File: src/rtl/alu_tag_pool_pkg.sv
// ---------------------------------------------------------------------------
// alu_tag_pool_pkg
//   Shared sizing for the ALU reservation-station tag pool.
//   The rsSize / TagRootBus / NoFreeTag defines are the shared machine-wide
//   names (guarded so a common defines file may already have provided them).
//   The package re-exports them as typed localparams and provides a helper
//   that counts allocated (zero) bits in a free mask.
// ---------------------------------------------------------------------------
`ifndef ALU_TAG_POOL_SHARED_DEFINES
`define ALU_TAG_POOL_SHARED_DEFINES
`ifndef rsSize
`define rsSize 6
`endif
`ifndef TagRootBus
`define TagRootBus 3
`endif
`ifndef NoFreeTag
`define NoFreeTag 3'b111
`endif
`endif

package alu_tag_pool_pkg;

    localparam int RS_SIZE = `rsSize;
    localparam int TAG_W   = `TagRootBus;
    localparam logic [TAG_W-1:0] NO_FREE_TAG = `NoFreeTag;

    // Number of allocated tags = number of zero bits in the free mask.
    function automatic logic [TAG_W-1:0] count_busy(input logic [RS_SIZE-1:0] mask);
        logic [TAG_W-1:0] cnt;
        cnt = '0;
        for (int i = 0; i < RS_SIZE; i++) begin
            if (!mask[i]) cnt = cnt + 1'b1;
        end
        return cnt;
    endfunction

endpackage

File: src/rtl/alu_tag_pool.sv
// ---------------------------------------------------------------------------
// alu_tag_pool
//   Free-list of ALU reservation-station tags. The lowest-free lookup lives
//   outside this block: free_status drives an external table, which returns
//   free_tag (NO_FREE_TAG when nothing is free).
//
// Ports
//   clk          system clock, rising edge
//   rst          asynchronous active-low reset
//   free_status  registered mask, bit i = 1 means tag i is free
//   free_tag     lowest free tag from the external lookup table
//   alloc_req    dispatch wants one tag this cycle
//   alloc_gnt    combinational grant
//   alloc_tag    combinational granted tag (meaningful only with alloc_gnt)
//   rel_valid    CDB broadcast releases rel_tag
//   rel_tag      tag being released
//   flush        mispredict: free every tag, no grant this cycle
//   busy_cnt     registered number of allocated tags
//   full         registered, busy_cnt == RS_SIZE
//   err_dbl_rel  sticky: release of a free tag or an out-of-range tag
//
// Configuration
//   TAG_POOL_BYPASS_EN  when defined, a full pool hands a legally released
//                       tag straight to a same-cycle alloc_req.
// ---------------------------------------------------------------------------
module alu_tag_pool
    import alu_tag_pool_pkg::*;
(
    input  logic               clk,
    input  logic               rst,
    output logic [RS_SIZE-1:0] free_status,
    input  logic [TAG_W-1:0]   free_tag,
    input  logic               alloc_req,
    output logic               alloc_gnt,
    output logic [TAG_W-1:0]   alloc_tag,
    input  logic               rel_valid,
    input  logic [TAG_W-1:0]   rel_tag,
    input  logic               flush,
    output logic [TAG_W-1:0]   busy_cnt,
    output logic               full,
    output logic               err_dbl_rel
);

    logic               normal_gnt;
    logic               bypass_gnt;
    logic               rel_legal;
    logic               rel_bad;
    logic [RS_SIZE-1:0] rel_onehot;
    logic [RS_SIZE-1:0] clr_mask;
    logic [RS_SIZE-1:0] set_mask;
    logic [RS_SIZE-1:0] next_free;

    // A shift past the top bit yields zero, so out-of-range tags (>= RS_SIZE)
    // naturally fail the "currently busy" test and are flagged as illegal.
    assign rel_onehot = RS_SIZE'(1) << rel_tag;
    assign rel_legal  = rel_valid & (|(~free_status & rel_onehot));
    assign rel_bad    = rel_valid & ~rel_legal & ~flush;

    // Grant is held off during reset so nothing downstream sees a tag that
    // the pool is about to forget.
    assign normal_gnt = rst & alloc_req & (free_tag != NO_FREE_TAG) & ~flush;

`ifdef TAG_POOL_BYPASS_EN
    assign bypass_gnt = rst & alloc_req & full & rel_legal & ~flush;
`else
    assign bypass_gnt = 1'b0;
`endif

    assign alloc_gnt = normal_gnt | bypass_gnt;
    assign alloc_tag = bypass_gnt ? rel_tag : free_tag;

    // A bypassed tag goes straight from releaser to allocator, so its bit
    // stays cleared and neither mask applies.
    assign clr_mask = (normal_gnt & ~bypass_gnt) ? (RS_SIZE'(1) << free_tag) : '0;
    assign set_mask = (rel_legal  & ~bypass_gnt) ? rel_onehot : '0;

    always_comb begin
        next_free = (free_status & ~clr_mask) | set_mask;
        if (flush) next_free = '1;
    end

    // Single state register set. busy_cnt and full are derived from the same
    // next mask so they can never drift from free_status.
    always_ff @(posedge clk or negedge rst) begin
        if (!rst) begin
            free_status <= '1;
            busy_cnt    <= '0;
            full        <= 1'b0;
            err_dbl_rel <= 1'b0;
        end else begin
            free_status <= next_free;
            busy_cnt    <= count_busy(next_free);
            full        <= (next_free == '0);
            if (rel_bad) err_dbl_rel <= 1'b1;
        end
    end

endmodule

File: config.mk
export PLATFORM = ihp-sg13g2
export DESIGN_NAME = alu_tag_pool
export DESIGN_NICKNAME = d
export VERILOG_FILES = /design/src/rtl/alu_tag_pool_pkg.sv /design/src/rtl/alu_tag_pool.sv
export SDC_FILE = /design/constraint.sdc
export NUM_CORES = 1
export LEC_CHECK = 0
export BUFFER_PORTS_ARGS = -buffer_cell sg13g2_buf_2
export CAP_MARGIN = 10
export CORE_UTILIZATION = 35
export DETAILED_ROUTE_END_ITERATION = 8
export GPL_TIMING_DRIVEN = 0
export PLACE_DENSITY = 0.64
export SKIP_CTS_REPAIR_TIMING = 1
export SLEW_MARGIN = 25
export SYNTH_ARGS = -nofsm -noshare
export SYNTH_HDL_FRONTEND = slang
export SYNTH_SLANG_ARGS = --single-unit
File: constraint.sdc
create_clock -name clk -period 1.6 [get_ports clk]
set_input_delay 0.16 -clock clk [delete_from_list [all_inputs] [get_ports clk]]
set_output_delay 0.16 -clock clk [all_outputs]
set_load 0.005 [all_outputs]
==> key figures <==
Worst setup path
  – Critical path fanouts, max: 8
  – Critical Path Source Type: primary input
  – Critical path class: primary input to register
  – R2R cell count: 9
  – CP Data Required Time: 1640 ps
  – Flop2flop setup slack: between 200 and 250 ps
  – Worst reg2reg path endpoint: busy_cnt[1]
  – Worst setup EP type: register
  – WP data arrival: roughly 1500 ps
  – Worst r2r src: free_status[5]

Clock tree
  – Depth of the CTS H-tree: 1
  – Cts bufs inserted: 3
  – CTS Root Cell: buf_2
  – Clk slew on worst S/H paths: ~70 ps
  – CTS tree: built
  – Sink Count: 11
  – Deepest clock path buffer count: 2
  – Worst skew pair latency: 170 ps

Power and ir drop
  – Sw power: around 0.1 mW
  – Worst VDD drop: 1.84 mV
  – Clk network pwr share: 17.4%
  – Sw Ratio: roughly 18%
  – Final Power: 0.546 mW
  – Cell Int Power: 0.447 mW
  – Sequential share of power: between 60% and 70%
  – Leakage power total: approximately 160 nW
  – Power Density: between 200 and 300 mW/mm^2
  – Comb pwr share: 13.9%

Drt
  – Overall routed net length: roughly 3500 um
  – Initial drt markers: roughly 110
  – Vias per inst: 6.08
  – Drt wl/cell: about 23 um
  – Pre-antenna DRT Iters: 4
  – Detail Route Antenna Nets: 0
  – Number of remaining DRC errors: 0
  – Vias: just over 900

Floorplan
  – # IOs: 26
  – Chip Width: ~100 um
  – Row cnt: 17
  – Core area: 0.00438 sq mm
  – Starting density of the core: 37.8%
  – Die height: 104 um
  – N_taps: 0
  – Die area: 0.0108 sq mm

Global route
  – Initial antenna violation count: 0
  – Largest net degree at the start of global routing: 9
  – Vias in the first global route: slightly above 900
  – Gr usage total: under 10%
  – Total global routing overflow: 0
  – Global-route wire length before repair: slightly below 6000 um

Min path
  – Hold Path Class: primary input to register
  – Min-delay src: flush
  – Hold Crit Endpoint: free_status[0]
  – Worst Hold Path Cells: 2

Layout
  – Leading cell type in the layout, fill and taps excluded: buf_2
  – Fin nets: roughly 170
  – Share of cells above drive strength 1: between 20% and 30%
  – Most frequent cells in the layout: buf_2, inv_1, o21ai_1
  – Diodes inserted: 0
  – Design area: 0.00195 sq mm
  – Area Growth Syn to Fin: 18.0%

Place
  – DP HPWL: 2840 um
  – Port buffer count: 25
  – RePlAce Congestion: ~0.44
  – DP Area: ~0.0019 sq mm

Job
  – Max-cap violation count: 0

Timing
  – Relative slew slack: approximately nine tenths
  – Worst Max-Slew Pin Slew: 225 ps
  – FMAX: 674 MHz
  – Final setup violation count: 0
  – Tcrit/Tclk final: slightly above 90%
  – Max-fanout violation count: 0
  – Min Tclk post-route: around 1500 ps
  – WHS: 225 ps
  – Final Hold Vio Count: 0
  – Pins Over Slew Limit: 0
  – Max Clock Skew: roughly 9.7 ps
  – RSZ-0062 raised after global routing: false

Synth
  – Post-Syn Nets: 130
  – Post-Synthesis Cells: 119
  – Post-Syn Area per Cell: between 10 and 15 sq um
  – Synth cell types: 34
  – Cell area after synthesis: 0.00165 sq mm
  – Synth warn: 1
  – Seq cells post-synth: 11
  – Seq/Total Area, Yosys: between 30 and 40%

Status
  – Status: complete, no violations
-- cell usage after synthesis --
master | n | area share (%)
a21o_2 | 1 | 0.88
nand2_1 | 10 | 4.4
a221oi_1 | 6 | 5.3
and4_1 | 1 | 0.88
buf_1 | 3 | 1.3
or3_1 | 2 | 1.5
inv_8 | 1 | 1.1
buf_4 | 2 | 1.8
nor2_2 | 2 | 1.3
o21ai_1 | 12 | 6.6
inv_2 | 1 | 0.44
and2_1 | 4 | 2.2
buf_8 | 1 | 1.4
and3_1 | 1 | 0.77
nor2b_1 | 5 | 2.7
nor3_2 | 1 | 0.99
dfrbpq_1 | 11 | 33
inv_1 | 11 | 3.6
nand4_1 | 2 | 1.3
nand2b_1 | 7 | 3.8
or2_1 | 2 | 1.1
nor2_1 | 7 | 3.1
a21oi_1 | 2 | 1.1
nor4_2 | 1 | 1.3
a21o_1 | 1 | 0.77
or4_1 | 3 | 2.6
nor3_1 | 3 | 1.6
mux4_1 | 1 | 2.3
a22oi_1 | 1 | 0.66
xnor2_1 | 4 | 3.5
nand2b_2 | 2 | 1.8
nand3_1 | 3 | 1.6
and4_2 | 1 | 0.99
nor4_1 | 4 | 2.6
-- worst max-delay path, stage by stage --
cell,delay (ps)
buf_2,100
nand2b_2,110
buf_1,150
nor4_2,70
o21ai_1,110
buf_4,120
buf_2,130
a221oi_1,120
o21ai_1,150
nand4_1,160
a221oi_1,140
-- worst max-delay path by stage --
stage / to / slack (ps) / depth (start not counted) / from
2_1_floorplan: busy_cnt[1] / 410 / 8 / flush
3_3_place_gp: busy_cnt[1] / 130 / 8 / rst
3_5_place_dp: busy_cnt[1] / -120 / 11 / flush
4_1_cts: busy_cnt[1] / 60 / 11 / flush
5_1_grt: busy_cnt[1] / 7 / 11 / flush
6_report: busy_cnt[1] / 120 / 11 / flush
-- registers in the layout, indices dropped and copies added (netlist names) --
name and cells:
busy_cnt 3, err_dbl_rel 1, free_status 6, full 1
-- area by class of cell --
type / instances / area [sq um]
Buffer: 6 / 74.4
Clock buffer: 3 / 27.2
Clock inverter: 1 / 5.44
Fill cell: 282 / 2430
Inverter: 13 / 85.3
Multi-Input combinational cell: 89 / 956
Sequential cell: 11 / 539
Timing Repair Buffer: 30 / 265
-- metal layers --
metal / GRT usage (%) / wire length [um] / up-vias
Metal1: - / - / 492
Metal2: 14.0 / 2060 / 414
Metal3: 6.42 / 1360 / 24
Metal4: 0.137 / 103 / 0
Metal5: 0 / 0 / -
-- power by group through the flow --
stage	Combinational [mW]	Sequential, mW	Clock [mW]
3_3_place_gp	0.0718	0.381	0
4_1_cts	0.0758	0.374	0.0986
5_1_grt	0.0838	0.374	0.108
3_5_place_dp	0.0754	0.382	0
2_1_floorplan	0.0389	0.381	0
6_report	0.0760	0.375	0.0948
-- stage by stage --
| stage | utilization [%] | setup TNS, ps | worst slack (ps) | instances |
|---|---|---|---|---|
| after global placement | 43.0 | 0 | 130 | 144 |
| after detailed placement | 43.8 | -123 | -123 | 149 |
| after floorplan | - | 0 | 405 | 119 |
| final | 44.6 | 0 | 117 | 153 |
| after CTS | 44.5 | 0 | 57.3 | 153 |
| after global routing | 44.6 | 0 | 7.36 | 153 |
-- cells by family (layout without fill, tap and decap cells) --
family / Yosys count / after routing / synth area share (%)
flip-flops: 11 / 11 / 32.6
AO/OA/AOI/OAI: 23 / 23 / 15.2
multiplexers: 1 / 1 / 2.30
XOR/XNOR: 4 / 4 / 3.51
buffers and inverters: 19 / 53 / 9.65
AND/OR/NAND/NOR: 61 / 61 / 36.7
Note: power is estimated with default switching activity, not from simulation.
